<file path="config.mk">
export PLATFORM = asap7
export DESIGN_NAME = mem_wb_fwd_hist_reg
export DESIGN_NICKNAME = d
export VERILOG_FILES = /design/src/rtl/mem_wb_fwd_hist_reg_pkg.sv /design/src/rtl/mem_wb_fwd_hist_reg_onehot_mux.sv /design/src/rtl/mem_wb_fwd_hist_reg.sv
export SDC_FILE = /design/constraint.sdc
export NUM_CORES = 1
export LEC_CHECK = 0
export BUFFER_PORTS_ARGS = -buffer_cell BUFx4_ASAP7_75t_R
export CAP_MARGIN = 40
export CORE_ASPECT_RATIO = 0.6
export CORE_MARGIN = 1
export CORE_UTILIZATION = 43
export CORNER = BC
export CTS_BUF_LIST = BUFx16f_ASAP7_75t_R
export DETAILED_ROUTE_END_ITERATION = 16
export HOLD_SLACK_MARGIN = 6.0
export PLACE_DENSITY = 0.78
export RECOVER_POWER = 100
export SYNTH_ARGS = -nofsm -noshare
export SYNTH_HDL_FRONTEND = slang
export SYNTH_SLANG_ARGS = --single-unit
</file>
<file path="constraint.sdc">
# times in ps, capacitances in fF
create_clock -name clock -period 120 [get_ports clock]
set_input_delay 6 -clock clock [delete_from_list [all_inputs] [get_ports clock]]
set_output_delay 6 -clock clock [all_outputs]
set_load 2 [all_outputs]
</file>
<file path="src/rtl/mem_wb_fwd_hist_reg_pkg.sv">
// mem_wb_fwd_hist_reg_pkg: shared constants and helpers for the MEM/WB writeback mux with history.
// Holds the default data width, the select-bit indices of both one-hot selects and
// the functions deriving the select widths from the history depth.
package mem_wb_fwd_hist_reg_pkg;

    localparam int DATA_W_DEF = 8;

    localparam int SEL_T_EXMEM     = 0;
    localparam int SEL_T_LD        = 1;
    localparam int SEL_T_HIST_BASE = 2;

    localparam int SEL_B_SFR       = 0;
    localparam int SEL_B_EXMEM     = 1;
    localparam int SEL_B_LD        = 2;
    localparam int SEL_B_HIST_BASE = 3;

    // Each history entry contributes two select bits (its top and bottom half).
    function automatic int sel_t_w(input int hist_depth);
        return SEL_T_HIST_BASE + 2 * hist_depth;
    endfunction

    function automatic int sel_b_w(input int hist_depth);
        return SEL_B_HIST_BASE + 2 * hist_depth;
    endfunction

endpackage

</file>
<file path="src/rtl/mem_wb_fwd_hist_reg_onehot_mux.sv">
// mem_wb_fwd_hist_reg_onehot_mux: N-input AND-OR mux with a one-hot check on the select.
// Ports: sel (N one-hot select bits), data_in (N packed words, input i at [i*DATA_W +: DATA_W]),
//        data_out (OR of all selected words), is_onehot (exactly one select bit set).
module mem_wb_fwd_hist_reg_onehot_mux #(
    parameter int N      = 2,
    parameter int DATA_W = 8
) (
    input  logic [N-1:0]        sel,
    input  logic [N*DATA_W-1:0] data_in,
    output logic [DATA_W-1:0]   data_out,
    output logic                is_onehot
);

    always_comb begin
        data_out = '0;
        for (int i = 0; i < N; i++)
            data_out = data_out | (data_in[i*DATA_W +: DATA_W] & {DATA_W{sel[i]}});
    end

    assign is_onehot = $onehot(sel);

endmodule

</file>
<file path="src/rtl/mem_wb_fwd_hist_reg.sv">
// mem_wb_fwd_hist_reg: registered MEM/WB writeback mux with an N-deep forwarding history.
// Ports: clock/reset_n (async active-low); in_valid, stall, flush control the stage;
//        sel_top/sel_bot one-hot selects over MEM-stage sources and history halves;
//        mem_wb_top/bot/valid is the MEM/WB register (= history entry 0);
//        hist_top_flat/hist_bot_flat expose all entries; sel_err is a sticky select error
//        cleared by sel_err_clr.
// Build option MEM_WB_SEL_CHK_EN: zero a half written with a non-one-hot select and
// enable sel_err; when undefined the raw OR-merge is written and sel_err is tied low.
module mem_wb_fwd_hist_reg
    import mem_wb_fwd_hist_reg_pkg::*;
#(
    parameter int DATA_W     = DATA_W_DEF,
    parameter int HIST_DEPTH = 2,
    parameter int SEL_T_W    = sel_t_w(HIST_DEPTH),
    parameter int SEL_B_W    = sel_b_w(HIST_DEPTH)
) (
    input  logic                         clock,
    input  logic                         reset_n,
    input  logic                         in_valid,
    input  logic                         stall,
    input  logic                         flush,
    input  logic [SEL_T_W-1:0]           sel_top,
    input  logic [SEL_B_W-1:0]           sel_bot,
    input  logic [DATA_W-1:0]            sfr_data,
    input  logic [DATA_W-1:0]            ex_mem_top,
    input  logic [DATA_W-1:0]            ex_mem_bot,
    input  logic [DATA_W-1:0]            ld_res_top,
    input  logic [DATA_W-1:0]            ld_res_bot,
    output logic [DATA_W-1:0]            mem_wb_top,
    output logic [DATA_W-1:0]            mem_wb_bot,
    output logic                         mem_wb_valid,
    output logic [DATA_W*HIST_DEPTH-1:0] hist_top_flat,
    output logic [DATA_W*HIST_DEPTH-1:0] hist_bot_flat,
    output logic                         sel_err,
    input  logic                         sel_err_clr
);

    logic [HIST_DEPTH-1:0][DATA_W-1:0] hist_top_q, hist_top_d;
    logic [HIST_DEPTH-1:0][DATA_W-1:0] hist_bot_q, hist_bot_d;
    logic                              valid_q, valid_d;
    logic [SEL_T_W-1:0][DATA_W-1:0]    top_src;
    logic [SEL_B_W-1:0][DATA_W-1:0]    bot_src;
    logic [DATA_W-1:0]                 top_mux, bot_mux, top_wr, bot_wr;
    logic                              top_ok, bot_ok, accept;

    // Mux sources read the pre-shift history so a write can forward from t and t-1.
    always_comb begin
        top_src                  = '0;
        bot_src                  = '0;
        top_src[SEL_T_EXMEM]     = ex_mem_top;
        top_src[SEL_T_LD]        = ld_res_top;
        bot_src[SEL_B_SFR]       = sfr_data;
        bot_src[SEL_B_EXMEM]     = ex_mem_bot;
        bot_src[SEL_B_LD]        = ld_res_bot;
        for (int k = 0; k < HIST_DEPTH; k++) begin
            top_src[SEL_T_HIST_BASE + 2*k]     = hist_top_q[k];
            top_src[SEL_T_HIST_BASE + 2*k + 1] = hist_bot_q[k];
            bot_src[SEL_B_HIST_BASE + 2*k]     = hist_top_q[k];
            bot_src[SEL_B_HIST_BASE + 2*k + 1] = hist_bot_q[k];
        end
    end

    mem_wb_fwd_hist_reg_onehot_mux #(.N(SEL_T_W), .DATA_W(DATA_W)) u_mux_top (
        .sel       (sel_top),
        .data_in   (top_src),
        .data_out  (top_mux),
        .is_onehot (top_ok)
    );

    mem_wb_fwd_hist_reg_onehot_mux #(.N(SEL_B_W), .DATA_W(DATA_W)) u_mux_bot (
        .sel       (sel_bot),
        .data_in   (bot_src),
        .data_out  (bot_mux),
        .is_onehot (bot_ok)
    );

    assign accept = in_valid & ~stall & ~flush;

`ifdef MEM_WB_SEL_CHK_EN
    logic sel_err_q, sel_err_d;

    assign top_wr = top_ok ? top_mux : '0;
    assign bot_wr = bot_ok ? bot_mux : '0;

    // A new error outranks a same-cycle clear; a stall without flush freezes the flag.
    always_comb begin
        sel_err_d = (stall & ~flush) ? sel_err_q
                  : (accept & ~(top_ok & bot_ok)) | (sel_err_q & ~sel_err_clr);
    end

    always_ff @(posedge clock or negedge reset_n) begin
        if (!reset_n) sel_err_q <= 1'b0;
        else          sel_err_q <= sel_err_d;
    end

    assign sel_err = sel_err_q;
`else
    logic unused_sel_chk;

    assign top_wr         = top_mux;
    assign bot_wr         = bot_mux;
    assign sel_err        = 1'b0;
    assign unused_sel_chk = ^{top_ok, bot_ok, sel_err_clr};
`endif

    always_comb begin
        hist_top_d = hist_top_q;
        hist_bot_d = hist_bot_q;
        valid_d    = flush ? 1'b0 : stall ? valid_q : in_valid;
        if (accept) begin
            for (int k = 1; k < HIST_DEPTH; k++) begin
                hist_top_d[k] = hist_top_q[k-1];
                hist_bot_d[k] = hist_bot_q[k-1];
            end
            hist_top_d[0] = top_wr;
            hist_bot_d[0] = bot_wr;
        end
    end

    always_ff @(posedge clock or negedge reset_n) begin
        if (!reset_n) begin
            hist_top_q <= '0;
            hist_bot_q <= '0;
            valid_q    <= 1'b0;
        end else begin
            hist_top_q <= hist_top_d;
            hist_bot_q <= hist_bot_d;
            valid_q    <= valid_d;
        end
    end

    assign mem_wb_top    = hist_top_q[0];
    assign mem_wb_bot    = hist_bot_q[0];
    assign mem_wb_valid  = valid_q;
    assign hist_top_flat = hist_top_q;
    assign hist_bot_flat = hist_bot_q;

endmodule

</file>
<file path="asap7_excerpts/config.mk">
# From asap7/config.mk (excerpt)
# A value set with ?= is a default, which the design's own settings replace.
export DONT_USE_CELLS          = *x1p*_ASAP7* *xp*_ASAP7*
export DONT_USE_CELLS          += SDF* ICG*
export IO_PLACER_H             ?= M4
export IO_PLACER_V             ?= M5
export PLACE_DENSITY ?= 0.60
export MIN_ROUTING_LAYER       ?= M2
export MIN_CLK_ROUTING_LAYER   ?= M4
export MAX_ROUTING_LAYER       ?= M7
</file>
<file path="asap7_excerpts/tech.lef">
# From asap7/lef/asap7_tech_1x_201209.lef (excerpt)
LAYER M2
  TYPE ROUTING ;
  DIRECTION HORIZONTAL ;
  WIDTH 0.018 ;
  PITCH 0.045 0.036 ;
END M2
LAYER M3
  TYPE ROUTING ;
  DIRECTION VERTICAL ;
  PITCH 0.036 ;
  WIDTH 0.018 ;
END M3
LAYER M4
  TYPE ROUTING ;
  DIRECTION HORIZONTAL ;
  PITCH 0.048 ;
  WIDTH 0.024 ;
END M4
LAYER M5
  TYPE ROUTING ;
  DIRECTION VERTICAL ;
  PITCH 0.048 ;
  WIDTH 0.024 ;
END M5
LAYER M6
  TYPE ROUTING ;
  DIRECTION HORIZONTAL ;
  PITCH 0.064 ;
  WIDTH 0.032 ;
END M6
LAYER M7
  TYPE ROUTING ;
  DIRECTION VERTICAL ;
  PITCH 0.064 ;
  WIDTH 0.032 ;
  TYPE ROUTING ;
  DIRECTION VERTICAL ;
END M7
# From asap7/lef/asap7sc7p5t_28_R_1x_220121a.lef (excerpt)
SITE asap7sc7p5t
  CLASS CORE ;
  SIZE 0.054 BY 0.270 ;
END asap7sc7p5t
</file>
<file path="asap7_excerpts/setRC.tcl">
# From asap7/setRC.tcl (excerpt)
# Resistance in kohm and capacitance in fF, per um of wire. Final timing uses extracted values instead.
set_layer_rc -layer M2 -resistance 4.62311E-02 -capacitance 1.84542E-01
set_layer_rc -layer M3 -resistance 3.63251E-02 -capacitance 1.53955E-01
set_layer_rc -layer M4 -resistance 2.03083E-02 -capacitance 1.89434E-01
set_layer_rc -layer M5 -resistance 1.93005E-02 -capacitance 1.71593E-01
set_layer_rc -layer M6 -resistance 1.18619E-02 -capacitance 1.76146E-01
set_layer_rc -layer M7 -resistance 1.25311E-02 -capacitance 1.47030E-01
set_wire_rc -signal -resistance 3.23151E-02 -capacitance 1.73323E-01
set_wire_rc -clock -resistance 5.13971E-02 -capacitance 1.44549E-01
</file>
<file path="asap7_excerpts/cells.lib">
/* An excerpt, not the whole library; the values are those that the flow read. Cells: for some kinds
   of gate, the type with the most instances after synthesis of the first run. Some cells of the
   worst setup path after layout of the first run are included. Delay tables are given for some arcs
   of that path. Of an arc's conditions, only those that set its delay on the path are kept. All
   files have the units and conditions of the first. Other cells, attributes and tables are omitted.
   */
/* asap7/lib/NLDM/asap7sc7p5t_AO_RVT_FF_nldm_211120.lib.gz */
library (asap7sc7p5t_AO_RVT_FF_nldm_211120) {
  delay_model : table_lookup;
  capacitive_load_unit (1,ff);
  leakage_power_unit : "1pW";
  time_unit : "1ps";
  voltage_unit : "1V";
  nom_temperature : 0;
  nom_voltage : 0.77;
  operating_conditions (PVT_0P77V_0C) {
    process : 1;
    temperature : 0;
    voltage : 0.77;
  }
  lu_table_template (delay_template_7x7_x1) {
    variable_1 : input_net_transition;
    variable_2 : total_output_net_capacitance;
  }
  cell (AO22x1_ASAP7_75t_R) {
    area : 0.13122;
    leakage_power () {
      value : 71.8776;
    }
    pin (Y) {
      direction : output;
      function : "(A1 * A2) + (B1 * B2)";
      max_capacitance : 46.08;
    }
    pin (A1) {
      direction : input;
      capacitance : 0.415121;
    }
    pin (A2) {
      direction : input;
      capacitance : 0.451093;
    }
    pin (B1) {
      direction : input;
      capacitance : 0.439486;
    }
    pin (B2) {
      direction : input;
      capacitance : 0.466129;
    }
  }
  cell (AO32x1_ASAP7_75t_R) {
    area : 0.11664;
    pin (Y) {
      direction : output;
      function : "(A1 * A2 * A3) + (B1 * B2)";
      max_capacitance : 46.08;
      timing () {
        related_pin : "A3";
        timing_sense : positive_unate;
        timing_type : combinational;
        when : "(A1 * A2 * B1 * !B2)";
        cell_fall (delay_template_7x7_x1) {
          index_1 ("5, 10, 20, 40, 80, 160, 320");
          index_2 ("0.72, 1.44, 2.88, 5.76, 11.52, 23.04, 46.08");
          values ( \
            "21.8081, 24.2785, 28.3827, 35.6179, 49.2174, 75.9491, 129.232", \
            "22.9858, 25.4616, 29.5861, 36.8245, 50.4345, 77.1681, 130.447", \
            "25.3954, 27.8719, 31.988, 39.2396, 52.8307, 79.5636, 132.841", \
            "29.5732, 32.0633, 36.2529, 43.5279, 57.1283, 83.8606, 137.139", \
            "36.1742, 38.8419, 43.1367, 50.5212, 64.1755, 90.9716, 144.233", \
            "46.1732, 49.0263, 53.5433, 61.1223, 74.923, 101.74, 155.126", \
            "62.4697, 65.6194, 70.5997, 78.5786, 92.414, 119.303, 172.698" \
          );
        }
      }
    }
    pin (A1) {
      direction : input;
      capacitance : 0.555933;
    }
    pin (A2) {
      direction : input;
      capacitance : 0.469737;
    }
    pin (A3) {
      direction : input;
      capacitance : 0.517448;
    }
    pin (B1) {
      direction : input;
      capacitance : 0.485909;
    }
    pin (B2) {
      direction : input;
      capacitance : 0.443089;
    }
  }
}
/* asap7/lib/NLDM/asap7sc7p5t_INVBUF_RVT_FF_nldm_220122.lib.gz */
library (asap7sc7p5t_INVBUF_RVT_FF_nldm_211120) {
  lu_table_template (delay_template_7x7_x1) {
    variable_1 : input_net_transition;
    variable_2 : total_output_net_capacitance;
  }
  cell (BUFx2_ASAP7_75t_R) {
    area : 0.0729;
    leakage_power () {
      value : 86.9786;
    }
    pin (Y) {
      direction : output;
      function : "A";
      max_capacitance : 92.16;
    }
    pin (A) {
      direction : input;
      capacitance : 0.577042;
    }
  }
  cell (INVx1_ASAP7_75t_R) {
    area : 0.04374;
    leakage_power () {
      value : 32.6162;
    }
    pin (Y) {
      direction : output;
      function : "!A";
      max_capacitance : 46.08;
    }
    pin (A) {
      direction : input;
      capacitance : 0.683716;
    }
  }
  cell (INVx2_ASAP7_75t_R) {
    area : 0.05832;
    pin (Y) {
      direction : output;
      function : "!A";
      max_capacitance : 92.16;
      timing () {
        related_pin : "A";
        timing_sense : negative_unate;
        timing_type : combinational;
        cell_fall (delay_template_7x7_x1) {
          index_1 ("5, 10, 20, 40, 80, 160, 320");
          index_2 ("1.44, 2.88, 5.76, 11.52, 23.04, 46.08, 92.16");
          values ( \
            "4.47426, 6.20442, 9.5891, 16.3103, 29.6125, 56.3383, 109.688", \
            "5.5889, 7.70026, 11.1566, 17.8942, 31.1912, 57.9566, 111.218", \
            "7.02784, 9.84565, 14.151, 21.0103, 34.3626, 60.9401, 114.352", \
            "8.81972, 12.6278, 18.3764, 26.9845, 40.8532, 67.3162, 120.692", \
            "10.8972, 15.9492, 23.5895, 35.3561, 52.8341, 80.2448, 133.61", \
            "13.0908, 19.7824, 30.0078, 45.5245, 69.041, 104.484, 160.105", \
            "14.6247, 23.7224, 37.5652, 58.4144, 90.0868, 136.842, 207.862" \
          );
        }
      }
    }
    pin (A) {
      direction : input;
      capacitance : 1.32045;
    }
  }
}
/* asap7/lib/NLDM/asap7sc7p5t_OA_RVT_FF_nldm_211120.lib.gz */
library (asap7sc7p5t_OA_RVT_FF_nldm_211120) {
  cell (OA21x2_ASAP7_75t_R) {
    area : 0.10206;
    leakage_power () {
      value : 118.393;
    }
    pin (Y) {
      direction : output;
      function : "(A1 * B) + (A2 * B)";
      max_capacitance : 92.16;
    }
    pin (A1) {
      direction : input;
      capacitance : 0.618357;
    }
    pin (A2) {
      direction : input;
      capacitance : 0.64849;
    }
    pin (B) {
      direction : input;
      capacitance : 0.636321;
    }
  }
}
/* asap7/lib/NLDM/asap7sc7p5t_SEQ_RVT_FF_nldm_220123.lib */
library (asap7sc7p5t_SEQ_RVT_FF_nldm_220123) {
  cell (DFFASRHQNx1_ASAP7_75t_R) {
    area : 0.37908;
    leakage_power () {
      value : 190.671;
    }
    pin (QN) {
      direction : output;
      function : "IQN";
      max_capacitance : 46.08;
    }
    pin (CLK) {
      direction : input;
      capacitance : 0.503152;
    }
    pin (D) {
      direction : input;
      capacitance : 0.623429;
    }
    pin (RESETN) {
      direction : input;
      capacitance : 0.802909;
    }
    pin (SETN) {
      direction : input;
      capacitance : 1.16446;
    }
    ff (IQN,IQNN) {
      clear : "!SETN";
      clocked_on : "CLK";
      next_state : "!D";
      preset : "!RESETN";
    }
  }
}
</file>
* Word-level counts from Yosys, hierarchy flattened *
Cells that the tools add are included.

word-level totals
  register bits = 33
  bits of input ports = 59
  word-level logic and storage cells = 36

operators by class
  equality and inequality tests = 1
  multiplexer cells = 2
  bitwise gates (word level) = 28

operators by type and width
  operator              count
  $and A8 B8 Y8         13
  $or A8 B8 Y8          11
  $and A1 B1 Y1         2
  $mux W1               2
  $ne A2 B1 Y1 const B  1
  $not A1 Y1            2

* Logic depth before layout (Yosys ltp) *
Gate-level depths: netlist of the first run.

  depth in word-level cells = 7
  mapped depth = 4

* Hierarchy *
Synthesis of the first run repeated with hierarchy kept, for this count alone.

unflattened totals
  cell total of the unflattened synthesis = 261
  area, all modules = 35.546 um^2

by module, submodules not included
  module                                       times used  cells each  area each (um^2)
  mem_wb_fwd_hist_reg                          1           168         23.605
  mem_wb_fwd_hist_reg_onehot_mux at u_mux_bot  1           50          6.444
  mem_wb_fwd_hist_reg_onehot_mux at u_mux_top  1           43          5.497

* Worst setup path before layout of the first run *
OpenSTA, ideal clock, no wires.

  path kind = reg2reg
  start point = register hist_bot_q (netlist bit hist_bot_flat[8])
  end point = register hist_top_q (netlist bit mem_wb_top[0])
  library setup time = 5.7 ps
  arrival = 122.0 ps
  path slack = -7.8 ps
  cell stages (with the launch flop) = 5
  buffers on the path = 0
  cells stage by stage = DFFASRHQNx1 INVx2 AO222x2 AO221x1 AO32x1

on the way
  word-level cells in the longest chain between the ends = 2

ends and longest elaborated chain
  element                 RTL line                              source
  start, declared         mem_wb_fwd_hist_reg.sv:39             logic [HIST_DEPTH-1:0][DATA_W-1:0] hist_bot_q, hist_bot_d;
  start signal, assigned  mem_wb_fwd_hist_reg.sv:127            hist_bot_q <= hist_bot_d;
  $and A8 B8 Y8           mem_wb_fwd_hist_reg_onehot_mux.sv:17  data_out = data_out | (data_in[i*DATA_W +: DATA_W] & {DATA_W{sel[i]}});
  $or A8 B8 Y8            mem_wb_fwd_hist_reg_onehot_mux.sv:17
  end signal, assigned    mem_wb_fwd_hist_reg.sv:126            hist_top_q <= hist_top_d;
  end, declared           mem_wb_fwd_hist_reg.sv:38             logic [HIST_DEPTH-1:0][DATA_W-1:0] hist_top_q, hist_top_d;

No other way between the ends.
A chain may end at the register's enable or synchronous reset.

* Final worst setup path of the first run *
Same ends and word-level chain as after synthesis.

* Cells and area after synthesis of the first run, for the excerpt's cell types *
instances and area
  library cell      count  area of all instances (um^2)
  DFFASRHQNx1       33     12.510
  INVx1             26     1.137
  BUFx2             24     1.750
  AO22x1            18     2.362
  OA21x2            17     1.735
  AO32x1            16     1.866
  INVx2             8      0.467
  other types (11)  51     6.007
  total             193    27.833

* Cell delays on the worst setup path of the routed design of the first run *
Extracted parasitics: loads include the wires, and delays are computed at the effective capacitance, not at the whole load.

launch
  path kind = reg2reg
  clock arrival at the launching flip-flop = 30.1 ps

arcs
  library cell  pins       transitions   input wire delay (ps)  input transition (ps)  load capacitance (fF)  arc delay (ps)  output arrival (ps)
  DFFASRHQNx1   CLK -> QN  rise -> rise  0.0                    7.2                    1.41                   40.9            71.1
  INVx2         A -> Y     rise -> fall  0.1                    18.1                   2.52                   8.6             79.8
  AO222x2       A1 -> Y    fall -> fall  0.3                    10.9                   0.76                   29.9            110.0
  AO221x1       C -> Y     fall -> fall  0.1                    9.3                    0.59                   21.5            131.6
  AO32x1        A3 -> Y    fall -> fall  0.0                    8.0                    0.88                   23.0            154.6

at the end point
  arrival = 154.7 ps
  required time = 145.9 ps
  path slack = -8.9 ps

==> results of run 1 <==
## area by class of cell
cell class / instances / area [um2] / area share (%)
inverters: 34 / 1.648 / 3.540
tie cells: 34 / 1.487 / 3.195
multi-input cells: 100 / 11.88 / 25.53
well taps: 44 / 1.283 / 2.757
repair buffers: 157 / 16.02 / 34.43
clock buffers: 5 / 1.604 / 3.446
flip-flops and latches: 33 / 12.51 / 26.88
clock inverters: 2 / 0.1021 / 0.2193
## routing by layer
layer  part of all wire [%]  GRT usage, %  vias up
M6                        0             0        0
M1                        -             -     1023
M5                      7.3         4.839        0
M3                       44         20.04      325
M2                       29         23.83     1481
M4                       19         4.992       72
M7                        0             0        -
## cell usage in the layout (no fill, tap or decap)
cell type    count
AO32x1          16
BUFx2            5
NOR2x1           1
NAND2x1          1
AO222x2          8
BUFx16f          5
AO221x1         14
OA21x2          17
AO22x1          18
NOR2x2           1
DFFASRHQNx1     33
INVx2           12
NAND2x2          1
OR3x1            5
OR2x2            2
BUFx4           66
BUFx6f           5
BUFx4f          38
BUFx3           43
TIEHIx1         33
AO21x1          16
INVx1           24
TIELOx1          1
## what timing repair did
action	in CTS	in global routing
hold endpoints to repair	34	0
resized for setup	5	37
endpoints found under the setup margin	16	50
setup buffers	1	10
pin swaps	2	2
hold buffers	5	0
## state kept, by name, indices dropped and copies added, names as in the netlist
signal and count:
hist_bot_flat 8, mem_wb_valid 1, mem_wb_bot 8, hist_top_flat 8, mem_wb_top 8
## critical path: cells and delay by family, from the launching register on
family,cells,cell delay [ps]
DFF,1,41
buffers and inverters,1,9
AOI/OAI and AO/OA,3,74
## where the power goes
group,switching (W),internal (W)
clock,0.000176,0.000383
sequential,0.0000357,0.000519
combinational,0.000420,0.000613
## path summary, 6_finish.rpt
kind | to | slack (ps) | depth (start not counted)
max in group asynchronous | mem_wb_bot[4]$_DFFE_PN0P_ | 74 | 3
min | hist_bot_flat[9]$_DFFE_PN0P_ | 12 | 3
max | mem_wb_top[0]$_DFFE_PN0P_ | -9 | 4
min reg2reg | hist_bot_flat[9]$_DFFE_PN0P_ | 60 | 3
min in group asynchronous | hist_bot_flat[8]$_DFFE_PN0P_ | 23 | 3
max reg2reg | mem_wb_top[0]$_DFFE_PN0P_ | -9 | 4
## cell families after synthesis
logic type / after synthesis
buffers and inverters: 58
AO/OA/AOI/OAI: 89
other: 2
flip-flops: 33
AND/OR/NAND/NOR: 11
## stage by stage
stage / total power [W] / worst slack, ps / setup TNS, ps / instance area (um2)
after detailed placement: 0.001502 / -7.042 / -40.05 / 42.81
after CTS: 0.002071 / -7.408 / -54.45 / 45.04
after floorplan: 0.001031 / -5.954 / -46.69 / 29.28
after global routing: 0.002196 / -10.46 / -88.62 / 46.54
after global placement: 0.001496 / -4.846 / -29.72 / 42.81
final: 0.002145 / -8.877 / -63.17 / 46.54
==> impl_results.md, run 1 <==
* Status: complete, but fails checks
* Failing checks: setup timing
* Vias in the first global route at 2781
* Reg clk slew, reported paths at 7 ps
* Pleak at 25.41 nW
* Cell taking the most area after synthesis: DFFASRHQNx1
* Critical path origin: hist_bot_flat[8]$_DFFE_PN0P_
* Core footprint at 61.27 um2
* Wire per inst at 2.230 um
* Dpl hpwl at 668.9 um
* Hold Slack at 11.51 ps
* DRC at 0
* Site Rows at 22
* Hold Vio Cnt, Final at 0
* Hold crit path type: input pin to register
* Post-layout minimum cycle time at 128.9 ps
* 1st-iter DRT viols at 116
* TritonCTS buffer count at 5
* Area share of fa/ha/maj cells after synthesis at 0%
* Crit share post-route at 107.4%
* Worst-Margin Slew at 112.2 ps
* Post-synth ARST share at 100.0%
* Hold Crit Start: in_valid
* Post-synth top cells: 33 x DFFASRHQNx1, 26 x INVx1, 24 x BUFx2
* Die X at 12.39 um
* Starting Density at 45.43%
* Compound-Gate Fraction of Synth Area at 38.82%
* Final ANT Viol Nets at 0
* WS Path Type: register to register
* Fin worst setup slack at -8.877 ps
* CP max-delay cell: DFFASRHQNx1
* CP max stage delay at 41 ps
* Syn avg cell area at 0.1442 um2
* Die ar. at 102.0 um2
* Wire length on M3 at 398 um
* Xor and xnor area share after synthesis at 0%
* Final-stage net count at 424
* # fillers at 342
* Root buffer cell: BUFx16f
* Main combinational cell family by area after synthesis: compound AO/OA/AOI/OAI gates
* Vias per cell at 7.093
* Ant. Diodes at 0
* Simple-Gate Fraction of Synth Area at 3.876%
* Worst R2R Start: hist_bot_flat[8]$_DFFE_PN0P_
* Drt pass-1 iters at 4
* CTS tree: done
* Worst Setup Start Kind: register
* Crit path DAT at 155 ps
* Core Util, Final at 75.96%
* # IOs at 109
* Maximum root-to-sink buffer count at 2
* Cells after synthesis at 193
* Primary FF master, synth: DFFASRHQNx1
* CP Cell Sequence: INVx2, AO222x2, AO221x1, AO32x1
* Worst EP required at 146 ps
* Layout Skew at 1.756 ps
* Synth Warn # at 1
* Cells taking the most area after synthesis: DFFASRHQNx1 45%, AO22x1 8.5%, AO221x1 7.3%, AO32x1 6.7%, BUFx2 6.3%
* WL M2 at 268 um
* Placed cells at 386
* Port buffer count at 106
* Power Density at 46100 nW/um2
* Area growth, synth to finish at 67.21%
* # Max-Cap Violations at 0
* Vias at 2901
* Share of cells above drive strength 1 at 55.62%
* WL final at 912 um
* Most common cell in the netlist: DFFASRHQNx1
* CP max FO at 3
* GRT Overall Usage at 10.85%
* Remaining Overflow, GRT at 0
* First-pass GRT wire length at 1374 um
* Worst IR Drop VDD at 0.02734 V
* Final std cells w/o fill at 409
* Setup Viol. Count Final at 11
* Synth Register Bits at 33
* RSZ-0062 raised after global routing: true
* M4 wire length at 177 um
* Fin. max-slew vios at 0
* Mapped cell area at 27.83 um2
* Fmax at 7.759 GHz
* Synth top area share at 44.94%
* CTS sink count at 33
* Gpl congestion at 0.5705
* Slew margin rel. at 64.93%
* Largest net degree at the start of global routing at 34
* Sequential fraction of the synthesis area at 44.94%
* # H-tree levels at 2
* Yosys cell types at 18
* Critical Path End Type: register
* Die Height at 8.232 um
* Worst-Skew Late Latency at 31 ps
Power figures use the tool's default switching activity.
==> run 2: changes to the inputs <==
- ABC_AREA: not set -> 1
- CORE_UTILIZATION: 43 -> 45
- PLACE_DENSITY: 0.78 -> 0.77
==> run 2 against run 1 <==
Effect of this change: the run still ends with setup timing unresolved; die area increased by 20%; count of clock-buffer cells in the layout stayed put; sequential cell count unchanged; via count increased by 10%; core utilization decreased by 6.3 points; synthesized cell count is 50% higher; critical path depth down 1; clock power rose by 3%; worst hold slack worse by 6.0 ps; highest routed layer unchanged.
==> impl_results.md, run 2 <==
* Cells after synthesis at 290
* RSZ-0062 raised after global routing: true
* Crit share post-route at 102.1%
* Synth Warn # at 1
* Final Cell Area at 54.37 um2
* Sequential fraction of the synthesis area at 34.32%
* Final-stage net count at 517
* Commonest non-fill, non-tap cell in the layout: BUFx4
* Hold crit path type: input pin to register
* Mapped cell area at 36.45 um2
* Layout Skew at 1.454 ps
* Port buffer count at 106
* Fin worst setup slack at -2.521 ps
* Worst EP required at 114 ps
* Critical Path End Type: output port
* Yosys cell types at 21
* First-pass GRT wire length at 1507 um
* Worst-Skew Late Latency at 31 ps
* Slew margin rel. at 62.80%
* CTS tree: done
* Synth top area share at 34.32%
* Maximum root-to-sink buffer count at 2
* Failing checks: setup timing
* CP max FO at 3
* Die X at 13.62 um
* Final std cells w/o fill at 509
* Wire per inst at 1.971 um
* WL final at 1003 um
* Share of cells above drive strength 1 at 40.74%
* Power Density at 41790 nW/um2
* M4 wire length at 178 um
* Vias in the first global route at 3004
* Dpl hpwl at 760.3 um
* Remaining Overflow, GRT at 0
* TritonCTS buffer count at 5
* Worst-Margin Slew at 119.0 ps
* CTS sink count at 33
* Worst slack at placement at 0.6288 ps
* Worst Setup Start Kind: register
* Fin. max-slew vios at 0
* Worst IR Drop VDD at 0.01428 V
* Wire length on M3 at 438 um
* Syn avg cell area at 0.1257 um2
* Crit path DAT at 117 ps
* Cell taking the most area after synthesis: DFFASRHQNx1
* Primary FF master, synth: DFFASRHQNx1
* Status: complete, but fails checks
* Post-layout minimum cycle time at 122.5 ps
* Post-synth top cells: 84 x NAND2x1, 36 x INVx1, 33 x DFFASRHQNx1
* Synth Register Bits at 33
* DRC at 0
* Placed cells at 470
* Starting Density at 46.73%
* Root buffer cell: BUFx16f
* Largest net degree at the start of global routing at 34
* 1st-iter DRT viols at 34
* Ant. Diodes at 0
* Die ar. at 122.2 um2
* Most frequent cells in the layout: 86 x BUFx4, 82 x NAND2x1, 40 x BUFx3
* Post-synth ARST share at 100.0%
* Vias per cell at 6.287
* WL M2 at 345 um
* WS Path Type: register to output port
* Area growth, synth to finish at 49.16%
* Site Rows at 25
* # Max-Cap Violations at 0
* Hold Vio Cnt, Final at 0
* Pleak at 31.36 nW
* Power consumption at 0.002272 W
* Reg clk slew, reported paths at 9 ps
* Die Height at 8.971 um
* Vias at 3200
* Setup Viol. Count Final at 9
* Core footprint at 78.00 um2
* Gpl congestion at 0.5258
* Fmax at 8.162 GHz
* Final ANT Viol Nets at 0
* Post-Place Cell Area at 49.27 um2
* Drt pass-1 iters at 3
* Most common cell in the netlist: NAND2x1
* # IOs at 109
* # H-tree levels at 2
* GRT Overall Usage at 10.20%
* Cells taking the most area after synthesis: DFFASRHQNx1 34%, NAND2x1 20%, OAI21x1 9.3%, AO21x1 5.8%, BUFx2 5.4%
[run 2: changes by cell type in the layout (fill, tap and decap cells not counted), sizes merged, moves of 6 or more]
| cell | delta |
|---|---|
| AO21 | +9 |
| AO22 | -10 |
| AO221 | -14 |
| AO222 | -8 |
| AO32 | -16 |
| INV | +6 |
| NAND2 | +83 |
| NAND3 | +9 |
| NOR2 | +15 |
| NOR3 | +8 |
| OA21 | -17 |
| OAI21 | +29 |
[run 2: final cells by class]
| type | instances | area, um2 |
|---|---|---|
| inverters | 39 | 1.925 |
| clock buffers | 5 | 1.604 |
| multi-input cells | 184 | 18.91 |
| fillers | 447 | 23.63 |
| tie cells | 34 | 1.487 |
| flip-flops and latches | 33 | 12.51 |
| repair buffers | 161 | 16.32 |
| well taps | 50 | 1.458 |
| clock inverters | 3 | 0.1604 |
[run 2: worst paths after layout]
check | slack, ps | cells after the start | start | to
setup / recovery | -3 | 3 | mem_wb_bot[6]$_DFFE_PN0P_ | hist_bot_flat[6]
hold / removal | 6 | 4 | stall | mem_wb_valid$_DFFE_PN0P_
max in group asynchronous | 73 | 3 | reset_n | mem_wb_top[7]$_DFFE_PN0P_
min in group asynchronous | 21 | 3 | reset_n | hist_bot_flat[10]$_DFFE_PN0P_
setup reg to reg | -0.7 | 6 | mem_wb_top[7]$_DFFE_PN0P_ | mem_wb_bot[7]$_DFFE_PN0P_
hold reg to reg | 50 | 2 | mem_wb_valid$_DFFE_PN0P_ | mem_wb_valid$_DFFE_PN0P_
[run 2: worst max-delay path, cell delays in order (launching register included)]
cell         delay (ps)
DFFASRHQNx1          42
INVx1                12
BUFx3                17
BUFx6f               13
[run 2: cell families (layout without fill, tap and decap cells)]
group | after synthesis | after routing | synth area share [%]
compound gates | 65 | 65 | 19.40
buf+inv | 71 | 208 | 13.56
flops | 33 | 33 | 34.32
other cells | 2 | 34 | 0.2400
simple gates | 119 | 119 | 32.48
[run 2: what timing repair did]
item	CTS	global route
hold buffers	4	0
setup buffers	28	4
endpoints found under the hold margin	41	0
pin swaps	0	2
resized for setup	24	26
setup endpoints to repair	35	39
[run 2: metrics by stage]
step           setup TNS [ps]  utilization (%)  hold slack, ps
6_report               -9.783            69.70           5.530
3_3_place_gp                0            63.16           18.06
3_5_place_dp                0            63.16           18.20
4_1_cts                -34.57            69.05           6.776
5_1_grt                -65.96            69.70           5.748
2_1_floorplan               0                -          -10.90
[run 2: report_power, final]
group          switching (W)  internal [W]  leakage [nW]
combinational       0.000522      0.000616          25.7
sequential         0.0000617      0.000495          3.92
clock               0.000192      0.000386          1.71
total               0.000775       0.00150          31.4
[run 2: layer usage]
| metal | part of all wire [%] | GRT usage (%) |
|---|---|---|
| M7 | 0 | 0 |
| M6 | 0 | 0 |
| M5 | 4.1 | 2.615 |
| M4 | 18 | 4.995 |
| M3 | 44 | 18.67 |
| M2 | 34 | 23.74 |
